--- src/rtl/im_loader.sv ---
// im_loader: boot-time instruction memory writer.
// Decodes framed byte segments (sync, base, count, data, checksum), writes
// big-endian 32-bit words into IM and releases the CPU after a go frame.
module im_loader #(
    parameter logic [31:0] TEXT_STARTADDR = 32'h0000_3000,
    parameter int unsigned IM_SIZE_WORD   = 4096
) (
    input  logic        clk,
    input  logic        rst_n,
    input  logic        in_valid,
    input  logic [7:0]  in_data,
    output logic        in_ready,
    output logic        we,
    output logic [31:0] waddr,
    output logic [31:0] wdata,
    output logic        cpu_hold,
    output logic        done,
    output logic        err
);

    // Wide enough that base + 4*N never wraps, even for N = 2^32-1.
    localparam int unsigned CW = 35;
    localparam logic [CW-1:0] IM_LO = CW'(TEXT_STARTADDR);
    localparam logic [CW-1:0] IM_HI = IM_LO + (CW'(IM_SIZE_WORD) << 2);
    localparam logic [7:0]    SYNC  = 8'hA5;

    typedef enum logic [2:0] {
        S_IDLE,
        S_ADDR,
        S_COUNT,
        S_DATA,
        S_CSUM,
        S_ERR,
        S_DONE
    } state_t;

    state_t      state;
    logic [1:0]  cnt;
    logic [31:0] base;
    logic [31:0] n;
    logic [31:0] k;
    logic [23:0] word;
    logic [7:0]  xsum;

    logic          accept;
    logic [31:0]   n_next;
    logic [CW-1:0] frame_end;
    logic          hdr_bad;

    // Handshake and header range check on the word count being completed.
    always_comb begin
        accept    = in_valid && in_ready;
        n_next    = {n[23:0], in_data};
        frame_end = CW'(base) + (CW'(n_next) << 2);
        hdr_bad   = (base[1:0] != 2'b00) || (CW'(base) < IM_LO) || (frame_end > IM_HI);
    end

    // Frame decoder, word assembly and registered IM write port.
    always_ff @(posedge clk) begin
        if (!rst_n) begin
            state    <= S_IDLE;
            cnt      <= 2'd0;
            base     <= 32'd0;
            n        <= 32'd0;
            k        <= 32'd0;
            word     <= 24'd0;
            xsum     <= 8'd0;
            in_ready <= 1'b1;
            we       <= 1'b0;
            waddr    <= 32'd0;
            wdata    <= 32'd0;
            cpu_hold <= 1'b1;
            done     <= 1'b0;
            err      <= 1'b0;
        end else begin
            we <= 1'b0;
            if (accept) begin
                case (state)
                    S_IDLE: begin
                        if (in_data == SYNC) begin
                            state <= S_ADDR;
                            cnt   <= 2'd0;
                            xsum  <= 8'd0;
                            k     <= 32'd0;
                        end
                    end
                    S_ADDR: begin
                        base <= {base[23:0], in_data};
                        cnt  <= cnt + 2'd1;
                        if (cnt == 2'd3) begin
                            state <= S_COUNT;
                        end
                    end
                    S_COUNT: begin
                        n   <= n_next;
                        cnt <= cnt + 2'd1;
                        if (cnt == 2'd3) begin
                            if (n_next == 32'd0) begin
                                state <= S_CSUM;
                            end else if (hdr_bad) begin
                                state    <= S_ERR;
                                err      <= 1'b1;
                                in_ready <= 1'b0;
                            end else begin
                                state <= S_DATA;
                            end
                        end
                    end
                    S_DATA: begin
                        word <= {word[15:0], in_data};
                        xsum <= xsum ^ in_data;
                        cnt  <= cnt + 2'd1;
                        if (cnt == 2'd3) begin
                            we    <= 1'b1;
                            waddr <= base + {k[29:0], 2'b00};
                            wdata <= {word, in_data};
                            k     <= k + 32'd1;
                            if (k == n - 32'd1) begin
                                state <= S_CSUM;
                            end
                        end
                    end
                    S_CSUM: begin
                        if (in_data != xsum) begin
                            state    <= S_ERR;
                            err      <= 1'b1;
                            in_ready <= 1'b0;
                        end else if (n == 32'd0) begin
                            state    <= S_DONE;
                            done     <= 1'b1;
                            cpu_hold <= 1'b0;
                            in_ready <= 1'b0;
                        end else begin
                            state <= S_IDLE;
                        end
                    end
                    default: begin
                    end
                endcase
            end
        end
    end

endmodule

--- config.mk ---
export PLATFORM = asap7
export DESIGN_NAME = im_loader
export DESIGN_NICKNAME = d
export VERILOG_FILES = /design/src/rtl/im_loader.sv
export SDC_FILE = /design/constraint.sdc
export NUM_CORES = 1
export LEC_CHECK = 0
export BUFFER_PORTS_ARGS = -buffer_cell BUFx2_ASAP7_75t_R
export CAP_MARGIN = 20
export CORE_AREA = 0.5 0.5 27 27.2
export CORNER = TC
export CTS_BUF_LIST = BUFx8_ASAP7_75t_R BUFx16f_ASAP7_75t_R
export CTS_CLUSTER_SIZE = 20
export DETAILED_ROUTE_END_ITERATION = 8
export DIE_AREA = 0 0 27.5 27.7
export PLACE_DENSITY = 0.56
export SYNTH_ARGS = -nofsm -noshare
export SYNTH_HDL_FRONTEND = slang
export SYNTH_SLANG_ARGS = --single-unit
--- constraint.sdc ---
# times in ps, capacitances in fF
create_clock -name clk -period 820 [get_ports clk]
set_input_delay 123 -clock clk [delete_from_list [all_inputs] [get_ports clk]]
set_output_delay 123 -clock clk [all_outputs]
set_load 2 [all_outputs]
Word-level counts from Yosys, hierarchy flattened
Index checks and enable logic that the tools add are counted.
Cells by class
  equal/unequal tests: 17
  reductions and logical operators: 24
  bitwise gates (word level): 2
  mux-type cells: 29
  add/subtract/negate cells: 5
  magnitude comparators: 2
Operator list (number)
  zero test 32 bit: 2
  two-way mux 32 bit: 2
  one-hot mux 32 bit (2 select lines): 1
  adder 32 x 34 -> 35 bit: 1
  > comparator 35 x 15 -> 1 bit (second input constant): 1
  adder 32 x 1 -> 32 bit (second input constant): 1
  adder 32 bit: 1
  equality test 32 bit: 1
  < comparator 32 x 14 -> 1 bit (second input constant): 1
  subtractor 32 x 1 -> 32 bit (second input constant): 1
  two-way mux 3 bit: 9
  != test 2 bit (second input constant): 8
  one-hot mux 8 bit (2 select lines): 1
  one-hot mux 3 bit (5 select lines): 1
  AND reduction 3 bit: 4
  AND reduction 6 bit: 2
  two-way mux 1 bit: 10
  equality test 8 bit (second input constant): 1
  two-way mux 8 bit: 1
  != test 8 bit: 1
  AND reduction 4 bit: 2
  nonzero test 2 bit: 4
  XOR 8 bit: 1
  AND reduction 7 bit: 1
  16 further kinds: 21
Storage, ports and cells
  input bits: 11
  register bits after elaboration: 202

Depth between registers and ports, before layout
Gate-level depths: netlist of run 1.
  depth after elaboration: 7
  gate-level depth with buffers: 16

Worst setup path before layout of run 1
No wires, ideal clock.
  kind: input to register
  start point: in in_data[6]
  end point: reg k[30]
  stages on the path: 11
  path slack: 212.1 ps
  setup time: 17.2 ps
  path buffers: 0
  arrival time: 590.7 ps
  path through: OR4x1 > OR4x1 > AO211x2 > OR5x1 > OR5x1 > OR5x1 > OR3x1 > OR4x1 > OR2x2 > XNOR2x2 > AND2x2
On the way
  word-level cells in the longest chain between the ends: 3
RTL lines
  start: declaration: RTL line 11  | input logic [7:0] in_data,
  equality test 8 bit: RTL line 80  | if (in_data == SYNC) begin
  != test 2 bit (no source line)
  AND reduction 4 bit (no source line)
  end signal: assignment: RTL line 117  | k <= k + 32'd1;
  end: declaration: RTL line 41  | logic [31:0] k;
Every way passes these cells.
A chain may end at the register's enable or synchronous reset.

Final worst setup path of run 1
  start point: in in_data[1]
  end point: reg k[30]
The elaborated chain is that of the path after synthesis.

==> results.json, run 1 <==
{
  "status": "complete, no violations",
  "timing_worst_setup_path_type": "input pin to flip-flop",
  "cts_max_path_buffers": 3,
  "detailroute.wirelength.m3_um": 2320,
  "rsz0062_at_grt": "false",
  "clock_skew_ps": 6.91,
  "compound_gate_portion_of_the_synthesized_area_pct": 22.8,
  "via_density_per_instance": 7.82,
  "layout.cells.non_filler": 1919,
  "num-nets-final": 1681,
  "type_of_the_most_critical_hold_path": "flip-flop to flip-flop",
  "yosys.area_share.xor_xnor_pct": 11.3,
  "m4_wirelength_um": 434,
  "synth_seq_area_share_pct": 28.3,
  "dpl.hpwl_um": 3850,
  "final_min_period_over_clock_period_pct": 73.0,
  "areaGrowthSynthToFinish_pct": 3.76,
  "dominant_register_cell_in_the_synthesized_netlist": "DFFHQNx1_ASAP7_75t_R",
  "fillers": 3202,
  "synth_simple_gate_area_share_pct": 25.2,
  "hold_violations_final": 0,
  "postCtsSetupBuffers": 0,
  "insertion_delay_ps": 84,
  "wl_per_cell_um": 2.67,
  "final_layout_size_suffix_gt1_share_pct": 41.7,
  "drt_iter0_markers": 354,
  "netlist_instances": 1712,
  "placement.cell_area_sq_um": 211,
  "ant_nets": 0,
  "drc_errors": 0,
  "floorplan.core_area_sq_um": 700,
  "drt-pass1-iter-count": 4,
  "tritoncts": "built",
  "maxCapViolCount": 0,
  "clock_pin_slew_on_the_worst_setup_and_hold_paths_ps": 15,
  "setup-tns-final_ps": 0,
  "start_util_pct": 29.7,
  "mappedNetlistArea_sq_um": 208,
  "dieArea_sq_um": 762,
  "grt_first_pass_wirelength_um": 7530,
  "ff_latch_area_sq_um": 58.9,
  "clock-sinks": 202,
  "cts_inserted_buffers": 14,
  "track_usage_pct": 7.79,
  "arrival_ps": 666,
  "cp-start-kind": "input pin",
  "floorplan.rows": 98,
  "numPortBuffers": 79,
  "power_density_mw_per_mm2": 2540,
  "yosys.cell_types.count": 36,
  "clock_period_minus_final_worst_setup_slack_ps": 598,
  "syn_avg_cell_area_sq_um": 0.121,
  "cts_root_buf": "BUFx8_ASAP7_75t_R",
  "die-height_um": 27.7,
  "design_power_total_w": 0.000549,
  "route.final.wire_length_um": 5120,
  "postSynthNetCount": 1725,
  "ctsHtreeMaxLevel": 1,
  "final_setup_violations": 0,
  "numPlacedInstances": 1898,
  "io_pins": 80,
  "synth_comb_area_leader": "simple AND/OR/NAND/NOR gates",
  "n_antenna_cell": 0,
  "worst-path-max-fanout": 13,
  "drt-m2-wl_um": 2280,
  "rrSetupSlack_ps": 227,
  "place.gp.congestion": 0.572,
  "cts_resized": 0,
  "synth_adder_area_share_pct": 3.22,
  "timing_worst_slew_pin_value_ps": 306,
  "critical_path.endpoint_type": "flip-flop",
  "maxSlewViolCount": 0,
  "gr-total-overflow": 0,
  "layout.cell_area.non_filler_sq_um": 216,
  "synth.yosys.warnings": 1,
  "power.static_leakage_nw": 231,
  "grt_max_degree": 100,
  "cts_hold_buffers": 0,
  "slew_headroom_pct": 4.27,
  "mostFrequentLayoutCells": "NAND2x1_ASAP7_75t_R (206), DFFHQNx1_ASAP7_75t_R (202), INVx1_ASAP7_75t_R (196)",
  "final_common_cell": "NAND2x1_ASAP7_75t_R",
  "achievable-frequency_mhz": 1670,
  "ys_async_sr_fraction_pct": 0,
  "vdd_drop_max_mv": 1.55,
  "grt_pass1_vias": 13000,
  "num_vias": 15000,
  "postSynthRegisterBits": 202,
  "multi_input_area_sq_um": 130,
  "finish.utilization_pct": 30.8,
  "die_width_um": 27.5,
  "critical_path_required_ps": 888
}
[registers in the layout (all words and copies together) (netlist names), 3 cells and up]
register and flops:
xsum 8, n 32, base 32, waddr 32, word 24, state 3, k 32, wdata 32
[power by group]
part	internal (W)	switching [W]	leakage, nW
clock network	0.000119	0.000111	7.40
registers	0.000293	0.00000115	44.1
logic	0.00000962	0.0000148	179
[kinds of logic (layout without fill, tap and decap cells)]
kind of cell / Yosys count / count (layout)
AOI/OAI and AO/OA: 398 / 398
DFF: 202 / 202
and+or+nand+nor: 575 / 575
adders and majority gates: 50 / 50
xor gates and xnor gates: 146 / 146
buffers and inverters: 341 / 302
[synth_stat cells (11+ instances only)]
cell type,number,share of area (%)
NOR2x1_ASAP7_75t_R,35,1.5
MAJx2_ASAP7_75t_R,48,3.0
AOI21x1_ASAP7_75t_R,24,1.3
AND5x1_ASAP7_75t_R,19,1.1
OA211x2_ASAP7_75t_R,170,9.5
OR3x1_ASAP7_75t_R,55,2.3
BUFx2_ASAP7_75t_R,144,5.0
OAI21x1_ASAP7_75t_R,29,1.6
AND4x1_ASAP7_75t_R,27,1.3
DFFHQNx1_ASAP7_75t_R,202,28
AO21x1_ASAP7_75t_R,47,2.0
AND3x1_ASAP7_75t_R,67,2.8
INVx1_ASAP7_75t_R,195,4.1
OR4x1_ASAP7_75t_R,13,0.64
OR5x1_ASAP7_75t_R,11,0.62
AND2x2_ASAP7_75t_R,65,2.7
XNOR2x2_ASAP7_75t_R,62,4.8
XOR2x2_ASAP7_75t_R,84,6.5
NAND2x1_ASAP7_75t_R,206,8.7
OR2x2_ASAP7_75t_R,68,2.9
OA21x2_ASAP7_75t_R,73,3.6
[critical path: stages]
cell and delay [ps]:
BUFx2_ASAP7_75t_R 31, OR4x1_ASAP7_75t_R 55, OR4x1_ASAP7_75t_R 54, AO211x2_ASAP7_75t_R 34, OR5x1_ASAP7_75t_R 63, OR5x1_ASAP7_75t_R 65
OR5x1_ASAP7_75t_R 65, OR3x1_ASAP7_75t_R 42, OR4x1_ASAP7_75t_R 45, OR2x2_ASAP7_75t_R 32, XNOR2x2_ASAP7_75t_R 30, AND2x2_ASAP7_75t_R 19
[metrics by stage]
step	hold slack, ps	worst slack [ps]
floorplan	50.5	212
global placement	52.2	141
detailed placement	53.2	137
CTS	53.2	231
global route	54.3	214
finish	52.6	222
[final timing paths]
check,from,to,cells after the start
setup reg to reg,state[2],k[30],11
setup / recovery,in_data[1],k[30],12
hold / removal,cpu_hold,cpu_hold,1
hold reg to reg,cpu_hold,cpu_hold,1
[layout make-up]
cell class | count | share of cell area [%]
Timing Repair Buffer | 86 | 2.99
Clock buffer | 16 | 2.11
Multi-Input combinational cell | 1169 | 60.2
Inverter | 195 | 3.95
Clock inverter | 5 | 0.149
Tap cell | 246 | 3.32
Sequential cell | 202 | 27.3
[routing by layer]
layer  part of all wire (%)  vias to the layer above  global-route usage, %
M7                        0                        -                      0
M2                       45                     8506                   20.6
M4                      8.5                       73                   1.84
M1                        -                     5692                      -
M6                        0                        0                      0
M5                      1.6                        0                  0.995
M3                       45                      734                   14.6
Power figures use the tool's default switching activity.
==> run 2: changes to the inputs <==
==> constraint.sdc (replaced) <==
# times in ps, capacitances in fF
create_clock -name clk -period 565 [get_ports clk]
set_input_delay 84.75 -clock clk [delete_from_list [all_inputs] [get_ports clk]]
set_output_delay 84.75 -clock clk [all_outputs]
set_load 2 [all_outputs]
==> results.json, run 2 (synthesis gave the netlist of run 1 again) <==
{
  "num_vias": 15300,
  "die-height_um": 27.7,
  "cts_resized": 0,
  "crit_start": "base[3]",
  "maxCapViolCount": 0,
  "hold_violations_final": 0,
  "via_density_per_instance": 7.68,
  "slew_headroom_pct": 27.0,
  "m4_wirelength_um": 484,
  "dpl.hpwl_um": 4000,
  "numPortBuffers": 79,
  "ctsHtreeMaxLevel": 1,
  "track_usage_pct": 7.92,
  "floorplan.core_area_sq_um": 700,
  "status": "complete, no violations",
  "grt_max_degree": 89,
  "maxSlewViolCount": 0,
  "place.gp.congestion": 0.575,
  "clock_pin_slew_on_the_worst_setup_and_hold_paths_ps": 15,
  "clock_period_minus_final_worst_setup_slack_ps": 531,
  "clock_skew_ps": 10.2,
  "placement.cell_area_sq_um": 217,
  "critical_path_required_ps": 640,
  "layout.cell_area.non_filler_sq_um": 223,
  "final_min_period_over_clock_period_pct": 94.0,
  "clock-sinks": 202,
  "num-nets-final": 1756,
  "insertion_delay_ps": 87,
  "route.final.wire_length_um": 5170,
  "pre_cts_slack_ps": -5.48,
  "vdd_drop_max_mv": 2.30,
  "gr-total-overflow": 0,
  "timing_worst_setup_path_type": "flip-flop to flip-flop",
  "start_util_pct": 29.7,
  "io_pins": 80,
  "drt-pass1-iter-count": 6,
  "cts_hold_buffers": 0,
  "layout_setup_ws_ps": 33.8,
  "timing_worst_slew_pin_value_ps": 234,
  "final_setup_violations": 0,
  "worst-path-max-fanout": 6,
  "rsz0062_at_grt": "false",
  "critical_path.endpoint_type": "flip-flop",
  "final_layout_size_suffix_gt1_share_pct": 44.3,
  "grt_pass1_vias": 13600,
  "arrival_ps": 606,
  "achievable-frequency_mhz": 1880,
  "cts_max_path_buffers": 3,
  "power_density_mw_per_mm2": 3690,
  "n_antenna_cell": 0,
  "floorplan.rows": 98,
  "detailroute.wirelength.m3_um": 2370,
  "die_width_um": 27.5,
  "grt_first_pass_wirelength_um": 7670,
  "drc_errors": 0,
  "drt_iter0_markers": 420,
  "cts_root_buf": "BUFx8_ASAP7_75t_R",
  "reg2reg_from": "base[3]",
  "setup-tns-final_ps": 0,
  "type_of_the_most_critical_hold_path": "flip-flop to flip-flop",
  "power.static_leakage_nw": 246,
  "ant_nets": 0,
  "tritoncts": "built",
  "mostFrequentLayoutCells": "NAND2x1_ASAP7_75t_R (206), DFFHQNx1_ASAP7_75t_R (202), INVx1_ASAP7_75t_R (195)",
  "finish.utilization_pct": 31.9,
  "postCtsSetupBuffers": 0,
  "worstHoldStart": "cpu_hold",
  "cts_inserted_buffers": 15,
  "final_common_cell": "NAND2x1_ASAP7_75t_R",
  "dieArea_sq_um": 762,
  "areaGrowthSynthToFinish_pct": 7.41,
  "wl_per_cell_um": 2.59,
  "cp-start-kind": "flip-flop",
  "drt-m2-wl_um": 2260
}
==> run 2: cell count changes in the layout (fill, tap and decap cells not counted), sizes merged <==
cell     delta
BUF        +75
CKINVDC     +2
INV         -1
==> run 2: final timing paths <==
check                           depth (start not counted)   endpoint  slack, ps
worst max-delay path                                   15  waddr[31]         34
worst min-delay path                                    1   cpu_hold         54
worst min register to register                          1   cpu_hold         54
worst max register to register                         15  waddr[31]         34
==> run 2: critical path, cell delays in order, from the launching register on <==
cell                  delay, ps
DFFHQNx1_ASAP7_75t_R         61
INVx1_ASAP7_75t_R            38
FAx1_ASAP7_75t_R             34
INVx1_ASAP7_75t_R            22
FAx1_ASAP7_75t_R             28
MAJx2_ASAP7_75t_R            36
MAJx2_ASAP7_75t_R            30
OA21x2_ASAP7_75t_R           26
OA21x2_ASAP7_75t_R           27
OA211x2_ASAP7_75t_R          38
OA211x2_ASAP7_75t_R          40
OAI21x1_ASAP7_75t_R          20
AO32x1_ASAP7_75t_R           37
AO21x1_ASAP7_75t_R           23
XNOR2x2_ASAP7_75t_R          35
OA21x2_ASAP7_75t_R           23
==> run 2: area by class of cell <==
cell class                      count  area [sq um]
Fill cell                        3206           477
Sequential cell                   202          58.9
Timing Repair Buffer              160          13.0
Inverter                          195          8.53
Tap cell                          246          7.17
Clock buffer                       17          4.87
Clock inverter                      6          1.06
Multi-Input combinational cell   1169           130
==> run 2: metrics by stage <==
step / power [W] / std cells / hold WS, ps
floorplan: 0.000472 / 1712 / 50.5
global placement: 0.000479 / 1972 / 52.3
detailed placement: 0.000479 / 1972 / 55.3
CTS: 0.000830 / 1995 / 51.9
global route: 0.000842 / 1995 / 54.1
finish: 0.000825 / 1995 / 54.1
==> run 2: routing by layer <==
metal  GRT usage [%]  part of all wire [%]
M7                 0                     0
M3              15.2                    46
M4              1.26                   9.4
M6                 0                     0
M5             0.959                   1.3
M2              21.1                    44
==> run 2: where the power goes <==
part           switching (W)  internal [W]
clock               0.000170      0.000189
combinational      0.0000232     0.0000159
sequential       0.000000808      0.000426
total               0.000194      0.000630
==> run 3: changes to the inputs <==
--- a/config.mk
+++ b/config.mk
@@ -7,13 +7,14 @@
 export LEC_CHECK = 0
 export BUFFER_PORTS_ARGS = -buffer_cell BUFx2_ASAP7_75t_R
 export CAP_MARGIN = 20
-export CORE_AREA = 0.5 0.5 27 27.2
+export CORE_AREA = 0.5 0.5 23.5 23.7
 export CORNER = TC
 export CTS_BUF_LIST = BUFx8_ASAP7_75t_R BUFx16f_ASAP7_75t_R
+export CTS_CLUSTER_DIAMETER = 5
 export CTS_CLUSTER_SIZE = 20
 export DETAILED_ROUTE_END_ITERATION = 8
-export DIE_AREA = 0 0 27.5 27.7
-export PLACE_DENSITY = 0.56
+export DIE_AREA = 0 0 24 24.2
+export PLACE_DENSITY = 0.67
 export SYNTH_ARGS = -nofsm -noshare
 export SYNTH_HDL_FRONTEND = slang
 export SYNTH_SLANG_ARGS = --single-unit
==> results.json, run 3 (synthesis gave the netlist of run 1 again) <==
{
  "status": "complete, no violations",
  "numPortBuffers": 79,
  "drt-pass1-iter-count": 6,
  "tritoncts": "built",
  "drt_iter0_markers": 402,
  "start_util_pct": 39.5,
  "via_density_per_instance": 7.93,
  "clock_pin_slew_on_the_worst_setup_and_hold_paths_ps": 15,
  "n_antenna_cell": 0,
  "type_of_the_most_critical_hold_path": "input pin to flip-flop",
  "slew_headroom_pct": 17.4,
  "timing_worst_setup_path_type": "flip-flop to flip-flop",
  "cts_inserted_buffers": 31,
  "detailroute.wirelength.m3_um": 2240,
  "drt-m2-wl_um": 1970,
  "maxSlewViolCount": 0,
  "num_vias": 15500,
  "num-nets-final": 1770,
  "worst-r2r-cell-count": 15,
  "maxCapViolCount": 0,
  "finish.utilization_pct": 44.0,
  "arrival_ps": 626,
  "vdd_drop_max_mv": 3.03,
  "timing_worst_slew_pin_value_ps": 264,
  "reg2reg_to": "waddr[31]",
  "ctsHtreeMaxLevel": 1,
  "gr-total-overflow": 0,
  "critical_path_required_ps": 653,
  "achievable-frequency_mhz": 1860,
  "reg2reg_from": "base[3]",
  "hold_violations_final": 0,
  "clock_skew_ps": 15.9,
  "final_layout_size_suffix_gt1_share_pct": 45.2,
  "dpl.hpwl_um": 3630,
  "mostFrequentLayoutCells": "NAND2x1_ASAP7_75t_R (206), DFFHQNx1_ASAP7_75t_R (202), INVx1_ASAP7_75t_R (196)",
  "grt_pass1_vias": 13700,
  "drc_errors": 0,
  "io_pins": 80,
  "final_common_cell": "NAND2x1_ASAP7_75t_R",
  "route.top_layer_used": "M5",
  "clock-sinks": 202,
  "power_density_mw_per_mm2": 5110,
  "hold_depth": 3,
  "dieArea_sq_um": 581,
  "setup-tns-final_ps": 0,
  "floorplan.core_area_sq_um": 527,
  "place.gp.congestion": 0.610,
  "die_width_um": 24,
  "floorplan.rows": 85,
  "timing.hold.worst_endpoint": "word[3]",
  "postCtsSetupBuffers": 0,
  "worst-path-max-fanout": 6,
  "m4_wirelength_um": 556,
  "cts_root_buf": "BUFx8_ASAP7_75t_R",
  "route.final.wire_length_um": 4840,
  "cp-start-kind": "flip-flop",
  "insertion_delay_ps": 107,
  "wl_per_cell_um": 2.48,
  "rsz0062_at_grt": "false",
  "cts_resized": 0,
  "power.static_leakage_nw": 259,
  "critical_path.endpoint_type": "flip-flop",
  "track_usage_pct": 9.78,
  "grt_first_pass_wirelength_um": 7330,
  "worstHoldStart": "in_data[3]",
  "cts_hold_buffers": 0,
  "die-height_um": 24.2,
  "rrSetupSlack_ps": 27,
  "clock_period_minus_final_worst_setup_slack_ps": 538,
  "grt_max_degree": 106,
  "final_min_period_over_clock_period_pct": 95.3,
  "final_setup_violations": 0,
  "ant_nets": 0,
  "cts_max_path_buffers": 3,
  "areaGrowthSynthToFinish_pct": 11.3
}
==> run 3: cell type report <==
cell class / instances / area [sq um]
multi-input cells: 1169 / 130
fillers: 2520 / 295
flip-flops and latches: 202 / 58.9
clock inverters: 20 / 5.23
well taps: 170 / 4.96
clock buffers: 38 / 11.2
inverters: 195 / 8.53
repair buffers: 158 / 12.9
==> run 3: how the worst max path moves through the flow <==
stage	startpoint	endpoint	slack, ps	cells after the start
finish	base[3]	waddr[31]	27	15
global route	base[3]	waddr[31]	11	15
global placement	in_data[6]	k[30]	-4	12
CTS	base[3]	waddr[31]	25	15
floorplan	in_data[6]	k[30]	2	11
detailed placement	in_data[6]	k[30]	-4	12
==> run 3: critical path: stages, from the launching register on <==
cell and delay [ps]:
DFFHQNx1_ASAP7_75t_R 61, INVx1_ASAP7_75t_R 40, FAx1_ASAP7_75t_R 34, INVx1_ASAP7_75t_R 22, FAx1_ASAP7_75t_R 29, MAJx2_ASAP7_75t_R 37, MAJx2_ASAP7_75t_R 30, OA21x2_ASAP7_75t_R 27
OA21x2_ASAP7_75t_R 26, OA211x2_ASAP7_75t_R 36, OA211x2_ASAP7_75t_R 39, OAI21x1_ASAP7_75t_R 20, AO32x1_ASAP7_75t_R 35, AO21x1_ASAP7_75t_R 22, XNOR2x2_ASAP7_75t_R 34, OA21x2_ASAP7_75t_R 23
==> run 3: stage by stage <==
| step | setup slack [ps] | instance area [sq um] | total power, W | std cells | hold slack (ps) |
|---|---|---|---|---|---|
| final | 26.7 | 232 | 0.00118 | 1952 | 35.3 |
| after global routing | 10.7 | 232 | 0.00121 | 1952 | 35.1 |
| after CTS | 25.5 | 232 | 0.00119 | 1952 | 33.6 |
| after detailed placement | -4.01 | 215 | 0.000479 | 1894 | 52.3 |
| after global placement | -3.82 | 215 | 0.000479 | 1894 | 52.0 |
| after floorplan | 1.65 | 208 | 0.000472 | 1712 | 50.5 |
==> run 3: metal layers <==
metal / GRT usage, % / vias to the layer above
M1: - / 5890
M2: 24.9 / 8615
M3: 18.9 / 891
M4: 2.30 / 91
M5: 1.49 / 0
M6: 0 / 0
M7: 0 / -
==> run 3: power by group <==
part | switching, W | leakage, nW | internal [W] | total, W
Sequential | 0.000000750 | 44.1 | 0.000427 | 0.000428
Clock | 0.000268 | 21.2 | 0.000448 | 0.000716
Combinational | 0.0000231 | 193 | 0.0000160 | 0.0000393
Total | 0.000292 | 259 | 0.000892 | 0.00118
